--- config.mk ---
export PLATFORM = asap7
export DESIGN_NAME = data_mem_ctrl_flat
export DESIGN_NICKNAME = d
export VERILOG_FILES = /design/src/rtl/data_mem_ctrl_if.sv /design/src/rtl/data_mem_ctrl.sv /design/src/flat_wrapper.sv
export SDC_FILE = /design/constraint.sdc
export NUM_CORES = 1
export LEC_CHECK = 0
export BUFFER_PORTS_ARGS = -buffer_cell BUFx3_ASAP7_75t_R
export CORE_AREA = 1 1 27 27.2
export CORNER = BC
export DETAILED_ROUTE_END_ITERATION = 7
export DIE_AREA = 0 0 28 28.2
export PLACE_DENSITY = 0.85
export SLEW_MARGIN = 20
export SYNTH_ARGS = -nofsm -noshare
export SYNTH_HDL_FRONTEND = slang
export SYNTH_SLANG_ARGS = --single-unit
--- constraint.sdc ---
# times in ps, capacitances in fF
create_clock -name clk -period 406 [get_ports clk]
set_clock_uncertainty 10 [all_clocks]
set_input_delay 20.3 -clock clk [delete_from_list [all_inputs] [get_ports clk]]
set_output_delay 20.3 -clock clk [all_outputs]
set_load 10 [all_outputs]
--- src/rtl/data_mem_ctrl_if.sv ---
// data_mem_ctrl_if: MEM-stage and backing-memory signals of data_mem_ctrl; slave = controller, master = pipeline/memory side
interface data_mem_ctrl_if;
  logic [31:0] data_addr;
  logic [31:0] data_in;
  logic        mem_read;
  logic        mem_write;
  logic [31:0] data_out;
  logic        stall;
  logic        bk_req;
  logic        bk_we;
  logic [29:0] bk_addr;
  logic [31:0] bk_wdata;
  logic        bk_ack;
  logic [31:0] bk_rdata;
  modport slave (
    input  data_addr, data_in, mem_read, mem_write, bk_ack, bk_rdata,
    output data_out, stall, bk_req, bk_we, bk_addr, bk_wdata
  );
  modport master (
    output data_addr, data_in, mem_read, mem_write, bk_ack, bk_rdata,
    input  data_out, stall, bk_req, bk_we, bk_addr, bk_wdata
  );
endinterface

--- src/rtl/data_mem_ctrl.sv ---
// data_mem_ctrl: data-memory controller with a DEPTH-entry store buffer and load forwarding; ports clk, reset, bus (data_mem_ctrl_if.slave)
module data_mem_ctrl #(
  parameter int DEPTH = 4
) (
  input logic             clk,
  input logic             reset,
  data_mem_ctrl_if.slave  bus
);
  localparam int PW = $clog2(DEPTH);
  localparam int CW = PW + 1;
  typedef enum logic [1:0] {IDLE, DRAIN, LOAD, LDONE} state_t;
  state_t        state;
  logic [29:0]   addr_q [DEPTH];
  logic [31:0]   data_q [DEPTH];
  logic [PW-1:0] wr_ptr, rd_ptr, idx;
  logic [CW-1:0] count;
  logic [31:0]   load_reg, hit_data;
  logic          req_q, we_q, hit, load, store, enq, pop, miss;
  logic [29:0]   baddr_q;
  logic [31:0]   wdata_q;
  logic          unused;
  assign unused = &{1'b0, bus.data_addr[1:0]};
  assign store  = bus.mem_write;
  assign load   = bus.mem_read && !bus.mem_write;
  assign enq    = store && count != CW'(DEPTH);
  assign pop    = state == DRAIN && bus.bk_ack;
  assign miss   = load && !hit && state != LDONE;
  // Later (younger) matches overwrite earlier ones while walking head to tail.
  always_comb begin
    hit = 1'b0;
    hit_data = '0;
    idx = rd_ptr;
    for (int i = 0; i < DEPTH; i++) begin
      idx = rd_ptr + PW'(i);
      if (CW'(i) < count && addr_q[idx] == bus.data_addr[31:2]) begin
        hit = 1'b1;
        hit_data = data_q[idx];
      end
    end
  end
  assign bus.stall    = (store && count == CW'(DEPTH)) || miss;
  assign bus.data_out = (state == LDONE && load) ? load_reg : (load && hit) ? hit_data : '0;
  assign bus.bk_req   = req_q;
  assign bus.bk_we    = we_q;
  assign bus.bk_addr  = baddr_q;
  assign bus.bk_wdata = wdata_q;
  always_ff @(posedge clk) begin
    if (reset) begin
      state    <= IDLE;
      count    <= '0;
      wr_ptr   <= '0;
      rd_ptr   <= '0;
      load_reg <= '0;
      req_q    <= 1'b0;
      we_q     <= 1'b0;
      baddr_q  <= '0;
      wdata_q  <= '0;
    end else begin
      if (enq) begin
        addr_q[wr_ptr] <= bus.data_addr[31:2];
        data_q[wr_ptr] <= bus.data_in;
        wr_ptr <= wr_ptr + 1'b1;
      end
      if (pop) rd_ptr <= rd_ptr + 1'b1;
      count <= count + CW'(enq) - CW'(pop);
      case (state)
        IDLE:
          if (miss) begin
            state   <= LOAD;
            req_q   <= 1'b1;
            we_q    <= 1'b0;
            baddr_q <= bus.data_addr[31:2];
          end else if (count != '0) begin
            state   <= DRAIN;
            req_q   <= 1'b1;
            we_q    <= 1'b1;
            baddr_q <= addr_q[rd_ptr];
            wdata_q <= data_q[rd_ptr];
          end
        DRAIN:
          if (bus.bk_ack) begin
            state <= IDLE;
            req_q <= 1'b0;
          end
        LOAD:
          if (bus.bk_ack) begin
            state    <= LDONE;
            req_q    <= 1'b0;
            load_reg <= bus.bk_rdata;
          end
        default: state <= IDLE;
      endcase
    end
  end
endmodule

--- src/flat_wrapper.sv ---
// flat-port wrapper written by rule: the top's interface ports become plain ports
module data_mem_ctrl_flat 
#(
  parameter int DEPTH = 4
)
  (clk, reset, bus_data_addr, bus_data_in, bus_mem_read, bus_mem_write, bus_bk_ack, bus_bk_rdata, bus_data_out, bus_stall, bus_bk_req, bus_bk_we, bus_bk_addr, bus_bk_wdata);
  data_mem_ctrl_if bus_i ();
  input logic clk;
  input logic reset;
  input wire logic [$bits(bus_i.data_addr)-1:0] bus_data_addr;
  input wire logic [$bits(bus_i.data_in)-1:0] bus_data_in;
  input wire logic [$bits(bus_i.mem_read)-1:0] bus_mem_read;
  input wire logic [$bits(bus_i.mem_write)-1:0] bus_mem_write;
  input wire logic [$bits(bus_i.bk_ack)-1:0] bus_bk_ack;
  input wire logic [$bits(bus_i.bk_rdata)-1:0] bus_bk_rdata;
  output wire logic [$bits(bus_i.data_out)-1:0] bus_data_out;
  output wire logic [$bits(bus_i.stall)-1:0] bus_stall;
  output wire logic [$bits(bus_i.bk_req)-1:0] bus_bk_req;
  output wire logic [$bits(bus_i.bk_we)-1:0] bus_bk_we;
  output wire logic [$bits(bus_i.bk_addr)-1:0] bus_bk_addr;
  output wire logic [$bits(bus_i.bk_wdata)-1:0] bus_bk_wdata;
  assign bus_i.data_addr = bus_data_addr;
  assign bus_i.data_in = bus_data_in;
  assign bus_i.mem_read = bus_mem_read;
  assign bus_i.mem_write = bus_mem_write;
  assign bus_i.bk_ack = bus_bk_ack;
  assign bus_i.bk_rdata = bus_bk_rdata;
  assign bus_data_out = bus_i.data_out;
  assign bus_stall = bus_i.stall;
  assign bus_bk_req = bus_i.bk_req;
  assign bus_bk_we = bus_i.bk_we;
  assign bus_bk_addr = bus_i.bk_addr;
  assign bus_bk_wdata = bus_i.bk_wdata;
  data_mem_ctrl #(.DEPTH(DEPTH)) u_core (.clk(clk), .reset(reset), .bus(bus_i));
endmodule
==> impl_metrics.toml, run 1 <==
[global_route]
overflow = 0
grt_first_pass_wirelength_microns = 17900
track_usage_pct = 17.7
grt_pass1_vias = 32100
grt_max_degree = 76

[critical_path]
reg2reg_slack_ps = -12
reg2reg_to = "u_core.bus.bk_wdata[24]"
critPathMaxFanout = 10
end_kind = "output pin"
arrival_ps = 466
crit_buf_inv = 5
cp.required_ps = 376
cp_slowest_cell = "DFFHQNx3"
cpPeakStageDelay_ps = 51
cp-start-kind = "register"
crit_type = "reg2out"
path_cells = "BUFx6f, BUFx12f, BUFx12f, NAND2x2, OA211x2, OA21x2, OR5x1, AO21x1, OR4x1, OA33x2, AO21x2, BUFx4, NOR2x1, AO21x1, BUFx6f"
reg2reg_depth = 15
cp_top_family = "compound AO/OA/AOI/OAI gates"

[clocking]
clkLatencyLatePin_ps = 75
tritoncts = "built"
cts_buffers = 20
clock_sinks = 355
htreeDepth = 1
cts_max_path_buffers = 3
clk_pin_slew_ps = 18
root_buffer = "BUFx8"

[layout]
largest_register = "u_core.data_q"
largestRegisters = "u_core.data_q (128), u_core.addr_q (120)"
fin_nets = 4287
final_common_cell = "AO21x1"
layout_common_cells = "AO21x1 (621), BUFx2 (470), NOR2x1 (413), DFFHQNx1 (351), BUFx3 (339)"
drive_gt1_share_pct = 42.4
areaGrowthSynthToFinish_pct = 18.7
n_antenna_cell = 0
largest_reg_flops = 128

[job]
drv_cap = 0

[floorplanning]
dieArea_sq_um = 790
start_util_pct = 59.8
rows = 96
boundaryPins = 198
core_area_sq_um = 673
chipHeight_microns = 28.2
die_w_microns = 28

[run_status]
run_status = "complete, but fails checks"
violations = "negative setup slack"

[hold_path]
hold_path_depth = 6
hp-class = "in2reg"
hold_start = "bus_data_in[2]"
holdPathEnd = "u_core.data_q[0][2]"

[timing]
relSlewSlack_pct = 34.9
finalHoldViolations = 0
setup_viol = 78
fin_crit_sh_pct = 122
hold_ws_ps = 1.56
drv_slew = 0
tightestPinTransition_ps = 208
rsz0062_at_grt = "yes"
timing.final.ws_setup_ps = -90.1
fmax_mhz = 2020
fin_crit_ps = 496
finalSetupTns_ps = -3082

[yosys]
synth_seq_area_share_pct = 25.7
yosysUniqueCellTypes = 42
syn-cell-area_sq_um = 402
syn_inst = 3555
ys_ff_latch = 355
synth_area_leaders = "DFFHQNx1 (26%), AO21x1 (14%), NOR2x1 (9.2%), OA211x2 (6.6%), NAND2x1 (6.4%)"
yosys_most_used_dff = "DFFHQNx1"
synth_top_cell_by_area = "DFFHQNx1"
synth_top_area_share_pct = 25.7
syn_area_per_cell_sq_um = 0.113
ys.warnings.count = 1
syn_nets = 3657
ys_async_sr_fraction_pct = 0

[power]
vdd_drop_max_uv = 9740
total_power_uw = 10800
power.density_nw_per_um2 = 22600
power.leakage_uw = 0.335

[placed_design]
place.gp.congestion = 0.768
dp.final_hpwl_microns = 8240
portBuffers = 195

[route]
viasPerCell = 8.31
drc = 0
ant_nets = 0
wl_per_cell_microns = 2.77
routed-wl-m3_microns = 5670
m4_length_microns = 2430
wl_microns = 12300
dr.pass1.iters = 7
wl_m2_microns = 3590
drtIter0Drc = 1406
dr.max_layer_used = "M7"
via_count = 36900
-- cells by family after synthesis --
logic type | after synthesis | synth area share [%]
flops | 355 | 25.7
simple gates | 1310 | 29.9
fa+ha+maj | 2 | 0.0833
xor+xnor | 98 | 3.91
buf+inv | 576 | 8.74
compound gates | 1214 | 31.7
-- timing repair --
action | 4_1_cts | 5_1_grt
hold endpoints to repair | 320 | 0
hold buffers | 465 | 0
gates resized for setup | 83 | 48
pin swaps | 4 | 27
setup buffers | 10 | 11
cloned | 6 | 4
setup endpoints to repair | 52 | 73
-- worst register-to-register path: cells and delay by family (launching register included) --
| family | cells | stage delay (ps) |
|---|---|---|
| AOI/OAI and AO/OA | 5 | 138 |
| buffers and inverters | 5 | 100 |
| DFF | 1 | 51 |
| and+or+nand+nor | 5 | 104 |
-- layer usage --
metal,GRT usage [%],up-vias
M4,8.11,560
M1,-,13500
M7,0.226,-
M3,34.8,3747
M5,4.46,63
M2,39.1,19000
M6,0.427,6
-- cell type report --
| cell class | instances | area (sq um) |
|---|---|---|
| Clock buffer | 28 | 7.13 |
| Clock inverter | 5 | 0.729 |
| Fill cell | 3185 | 196 |
| Inverter | 257 | 11.4 |
| Multi-Input combinational cell | 2624 | 265 |
| Sequential cell | 355 | 104 |
| Tap cell | 241 | 7.03 |
| Timing Repair Buffer | 927 | 82.5 |
-- worst max-delay path by stage --
| stage | start | end | slack, ps | depth (start not counted) |
|---|---|---|---|---|
| 3_5_place_dp | u_core.rd_ptr[0] | bus_data_out[30] | -7 | 14 |
| 2_1_floorplan | u_core.rd_ptr[0] | bus_data_out[10] | 10 | 14 |
| 6_report | register | bus_data_out[24] | -90 | 15 |
| 3_3_place_gp | u_core.rd_ptr[0] | bus_data_out[11] | -5 | 14 |
| 4_1_cts | u_core.rd_ptr[0] | bus_data_out[0] | -76 | 14 |
| 5_1_grt | register | bus_data_out[24] | -94 | 15 |
-- where the power goes --
| group | leakage (uW) | internal (uW) | switching, uW |
|---|---|---|---|
| Sequential | 0.0547 | 2420 | 732 |
| Clock | 0.00745 | 500 | 494 |
| Combinational | 0.273 | 3480 | 3160 |
| Total | 0.335 | 6400 | 4380 |
-- stage by stage --
| step | instances | cell area (sq um) | utilization (%) | worst slack [ps] |
|---|---|---|---|---|
| after global placement | 3908 | 427 | 63.5 | -5.11 |
| after global routing | 4437 | 477 | 70.9 | -94.3 |
| after CTS | 4422 | 474 | 70.3 | -75.8 |
| final | 4437 | 477 | 70.9 | -90.1 |
| after floorplan | 3555 | 402 | - | 9.83 |
| after detailed placement | 3908 | 427 | 63.5 | -7.09 |
-- cell usage after synthesis, drive strengths merged, types with 17 or more instances --
master  count
OR4        59
NAND3      22
OAI21      21
BUF       319
XNOR2      92
AND2      272
NOR3       17
OR5        34
AO221      51
OR3        45
OAI22      20
AO21      630
NOR2      424
AND4       25
OR2        62
OA211     227
INV       257
AO32       37
AO22       34
DFFHQN    355
AOI21      41
NAND2     296
OA21      103
AND3       39
(Power assumes the default switching activity.)
==> run 2: changes to the inputs <==
- HOLD_SLACK_MARGIN: default -> 12.0
==> impl_metrics.toml, run 2 (synthesized netlist as in run 1, its figures left out) <==
[run_status]
run_status = "complete, but fails checks"
violations = "negative setup slack"

[timing]
fin_crit_ps = 500
finalHoldViolations = 0
finalSetupTns_ps = -3672
setup_viol = 94
hold_ws_ps = 13.5
tightestPinTransition_ps = 213
drv_slew = 0
relSlewSlack_pct = 33.4
rsz0062_at_grt = "yes"
timing.final.ws_setup_ps = -93.8
fmax_mhz = 2000
fin_crit_sh_pct = 123

[hold_path]
hold_start = "bus_data_in[1]"
hp-class = "in2reg"

[layout]
drive_gt1_share_pct = 44.0
largestRegisters = "u_core.data_q (128), u_core.addr_q (120)"
n_antenna_cell = 0
fin_cells = 4554
largest_register = "u_core.data_q"
layout_common_cells = "AO21x1 (619), BUFx2 (573), NOR2x1 (418), DFFHQNx1 (351), BUFx3 (341)"
largest_reg_flops = 128
final_area_sq_um = 487
final_common_cell = "AO21x1"
areaGrowthSynthToFinish_pct = 21.1
fin_nets = 4404

[route]
drtIter0Drc = 1350
wl_per_cell_microns = 2.79
dr.pass1.iters = 6
wl_microns = 12700
viasPerCell = 8.30
drc = 0
ant_nets = 0
via_count = 37800

[critical_path]
crit_type = "reg2out"
r2r-start = "u_core.rd_ptr[0]"
path_cells = "BUFx12f, BUFx12f, AND2x2, AO21x1, XNOR2x2, OR3x1, AND2x2, OR4x1, OA33x2, AO21x2, BUFx6f, NOR2x1, AO21x1, BUFx6f"
arrival_ps = 469
crit_path_start = "u_core.rd_ptr[0]"
cp_slowest_cell = "DFFHQNx3"
cp.required_ps = 376
cpPeakStageDelay_ps = 60
cp-start-kind = "register"
critPathMaxFanout = 20
end_kind = "output pin"

[floorplanning]
core_area_sq_um = 673
rows = 96
start_util_pct = 59.8
die_w_microns = 28
dieArea_sq_um = 790
chipHeight_microns = 28.2
boundaryPins = 198

[power]
power.leakage_uw = 0.342
p_clk_share_pct = 9.1
internal_power_uw = 6490
vdd_drop_max_uv = 12000
swShare_pct = 40.6
power_switching_uw = 4440
power.density_nw_per_um2 = 22400
pwr-share-comb_pct = 62.0
power_frac_seq_pct = 28.9

[global_route]
grt_max_degree = 76
track_usage_pct = 18.1
overflow = 0
grt_pass1_vias = 32900
grt_first_pass_wirelength_microns = 18300

[placed_design]
place.gp.congestion = 0.768
dpl_cell_area_sq_um = 427
dp.final_hpwl_microns = 8240
dp_slack_ps = -7.09
placedCellCount = 3908
portBuffers = 195

[clocking]
root_buffer = "BUFx8"
cts_max_path_buffers = 3
tritoncts = "built"
clk_pin_slew_ps = 18
cts_buffers = 20
htreeDepth = 1
clock_sinks = 355
clkLatencyLatePin_ps = 76

[job]
drv_cap = 0
==> run 2: cell type report <==
type / instances / area (sq um)
Clock buffer: 28 / 7.13
Clock inverter: 5 / 0.729
Fill cell: 3032 / 186
Inverter: 257 / 11.6
Multi-Input combinational cell: 2624 / 265
Sequential cell: 355 / 104
Tap cell: 241 / 7.03
Timing Repair Buffer: 1044 / 92.5
==> run 2: layer usage <==
metal	up-vias	global-route usage (%)	wire length, microns
M7	-	0.219	16
M6	8	0.280	110
M5	76	4.11	526
M4	591	8.16	2520
M3	3984	36.1	5880
M2	19400	39.6	3660
M1	13800	-	-
==> run 2: repair_timing <==
action,CTS,global route
hold buffers,568,0
pin swaps,4,27
endpoints found under the hold margin,322,0
setup endpoints to repair,52,72
gates cloned,6,12
setup buffers,10,17
resized for setup,83,81
==> run 2: worst paths after layout <==
kind | depth (start not counted) | slack (ps) | end
worst max-delay path | 14 | -94 | bus_data_out[2]
worst min-delay path | 7 | 13 | u_core.data_q[3][1]
worst max register to register | 15 | -23 | u_core.bus.bk_wdata[24]
worst min register to register | 2 | 34 | u_core.bus.bk_addr[1]
==> run 2: metrics by stage <==
stage	power, uW	util [%]
3_3_place_gp	9300	63.5
6_report	10900	72.4
2_1_floorplan	8280	-
4_1_cts	10600	71.5
5_1_grt	11100	72.4
3_5_place_dp	9360	63.5
==> run 2: critical path: cells and delay by family (launching register included) <==
kind | cells | cell delay [ps]
xor gates and xnor gates | 1 | 26
and+or+nand+nor | 5 | 106
DFF | 1 | 60
buffers and inverters | 4 | 79
AOI/OAI and AO/OA | 4 | 97
==> run 2: power by group through the flow <==
stage                     Combinational, uW  Sequential, uW  Clock, uW
after floorplan                        5220            3070          0
after global placement                 6130            3170          0
after detailed placement               6190            3170          0
after CTS                              6480            3130        988
after global routing                   6920            3180       1020
final                                  6770            3160        998
==> run 3: changes to the inputs <==
- ABC_AREA: default -> 1
- CORE_AREA: 1 1 27 27.2 -> 1 1 29.4 29.6
- DIE_AREA: 0 0 28 28.2 -> 0 0 30.4 30.6
- PLACE_DENSITY: 0.85 -> 0.84
==> impl_metrics.toml, run 3 <==
[run_status]
run_status = "complete, but fails checks"
violations = "negative setup slack"

[route]
drc = 0
wl_microns = 14500
viasPerCell = 7.79
ant_nets = 0
dr.pass1.iters = 4
via_count = 43600
drtIter0Drc = 985
wl_per_cell_microns = 2.59

[yosys]
synth_top_cell_by_area = "DFFHQNx1"
syn_nets = 4662
synth_area_leaders = "DFFHQNx1 (22%), NOR2x1 (21%), NAND2x1 (12%), AO21x1 (10%), OAI21x1 (9.2%)"
yosysUniqueCellTypes = 35
synth_top_area_share_pct = 21.6
syn_area_per_cell_sq_um = 0.105
synth_seq_area_share_pct = 21.6
syn_inst = 4560
yosysMostFrequentCell = "NOR2x1"
synthTopCellsByCount = "NOR2x1 (1121), NAND2x1 (650), AO21x1 (556)"
yosys_most_used_dff = "DFFHQNx1"
ys.warnings.count = 1
ys_ff_latch = 355
syn-cell-area_sq_um = 478
ys_async_sr_fraction_pct = 0

[placed_design]
dpl_cell_area_sq_um = 511
portBuffers = 195
dp.final_hpwl_microns = 9550
placedCellCount = 5009
place.gp.congestion = 0.653

[hold_path]
hp-class = "in2reg"
hold_path_depth = 8
holdPathEnd = "u_core.data_q[0][15]"
hold_start = "bus_data_in[15]"

[timing]
fmax_mhz = 2020
setup_viol = 99
drv_slew = 0
relSlewSlack_pct = 39.3
rsz0062_at_grt = "yes"
finalHoldViolations = 0
fin_crit_sh_pct = 122
fin_crit_ps = 495
timing.final.ws_setup_ps = -89.1
tightestPinTransition_ps = 194

[clocking]
root_buffer = "BUFx8"
clock_sinks = 355
clkLatencyLatePin_ps = 76
htreeDepth = 1
clk_pin_slew_ps = 20
cts_buffers = 21
cts_max_path_buffers = 3
tritoncts = "built"

[layout]
areaGrowthSynthToFinish_pct = 20.0
largest_reg_flops = 128
largestRegisters = "u_core.data_q (128), u_core.addr_q (120)"
fin_nets = 5423
final_area_sq_um = 574
final-seq-area_sq_um = 104
fin_cells = 5599
multi_input_comb_area_sq_um = 329
largest_register = "u_core.data_q"
drive_gt1_share_pct = 25.6
n_antenna_cell = 0
final_common_cell = "NOR2x1"
layout_common_cells = "NOR2x1 (1090), NAND2x1 (634), AO21x1 (556), INVx1 (507), BUFx2 (466)"
fillers = 3395

[critical_path]
reg2reg_slack_ps = -46
arrival_ps = 465
reg2reg_to = "u_core.bus.bk_addr[0]"
end_kind = "output pin"
crit_type = "reg2out"
reg2reg_depth = 20
cp-start-kind = "register"
crit_path_start = "u_core.rd_ptr[1]"
cp.required_ps = 376
critPathMaxFanout = 31

[floorplanning]
die_w_microns = 30.4
core_area_sq_um = 804
dieArea_sq_um = 930
start_util_pct = 59.5
chipHeight_microns = 30.6
boundaryPins = 198
rows = 105

[job]
drv_cap = 0

[global_route]
grt_pass1_vias = 38200
overflow = 0
grt_first_pass_wirelength_microns = 20700
track_usage_pct = 17.4
grt_max_degree = 73

[power]
power.density_nw_per_um2 = 19900
vdd_drop_max_uv = 7390
power.leakage_uw = 0.381
==> run 3: cell types whose count changed in the layout (fill, tap and decap cells not counted), sizes merged, moves of 74 or more <==
cell / before / now
OA211: 227 / 35
XNOR2: 92 / 1
AO21: 630 / 556
AOI21: 41 / 208
NOR2: 424 / 1122
AND2: 272 / 64
OAI21: 21 / 379
INV: 260 / 521
NAND2: 296 / 651
==> run 3: stage by stage <==
stage	power [uW]	setup TNS (ps)	utilization [%]	hold WS (ps)	setup WS, ps
global route	11700	-4965	71.4	11.6	-96.9
finish	11400	-4460	71.4	12.6	-89.1
CTS	11000	-2444	69.9	12.0	-78.1
floorplan	8440	0	-	21.4	30.1
global placement	9520	-184	63.5	31.9	-6.49
detailed placement	9600	-366	63.5	32.0	-9.57
==> run 3: final cells by class <==
class / instances / area share, %
clock buffer: 31 / 1.42
clock inverter: 7 / 0.183
inverter: 514 / 3.96
multi-input combinational: 3357 / 57.4
sequential: 355 / 18.1
tap: 263 / 1.34
timing repair buffer: 1071 / 17.6
timing repair inverter: 1 / 0.0152
==> run 3: what timing repair did <==
item,4_1_cts,5_1_grt
setup buffers,25,53
resized for setup,113,120
cloned,4,11
hold buffers,464,0
pin swaps,30,98
endpoints found under the setup margin,67,98
endpoints found under the hold margin,319,0
==> run 3: where the power goes <==
| part | internal (uW) | leakage [uW] | switching [uW] |
|---|---|---|---|
| Combinational | 3080 | 0.315 | 4320 |
| Clock | 581 | 0.00876 | 535 |
| Sequential | 2330 | 0.0567 | 547 |
==> run 3: logic make-up after synthesis <==
family,share of synthesized area (%)
buffers and inverters,10.4
adder cells (fa/ha/maj),0.0427
AO/OA/AOI/OAI,28.5
XOR/XNOR,0.838
flip-flops,21.6
AND/OR/NAND/NOR,38.6
==> run 3: layer usage <==
layer  vias up  wire length, microns  GRT usage [%]
M7           -                     3         0.0419
M6           2                     8              0
M5          10                   658           4.21
M4         577                  2400           4.14
M3        4261                  7320           37.8
M2       22700                  4130           37.8
M1       16000                     -              -
==> run 3: worst max-delay path by stage <==
stage	to	slack (ps)	cells after the start
floorplan	bus_data_out[0]	30	18
global placement	bus_data_out[1]	-6	18
detailed placement	bus_data_out[1]	-10	20
CTS	bus_data_out[22]	-78	18
global route	bus_data_out[25]	-97	18
finish	bus_data_out[16]	-89	18
==> run 3: critical path, cell delays in order (launching register included) <==
cell	delay (ps)
DFFHQNx2	55
BUFx6f	20
BUFx24	20
OAI21x1	17
NOR2x1	14
OAI21x1	12
NAND2x1	12
NAND2x1	17
NOR2x1	13
NAND2x1	12
NOR2x1	14
NAND2x2	13
OAI21x1	18
OA211x2	36
BUFx6f	18
BUFx12f	14
OAI21x1	9
OAI21x1	10
BUFx6f	18
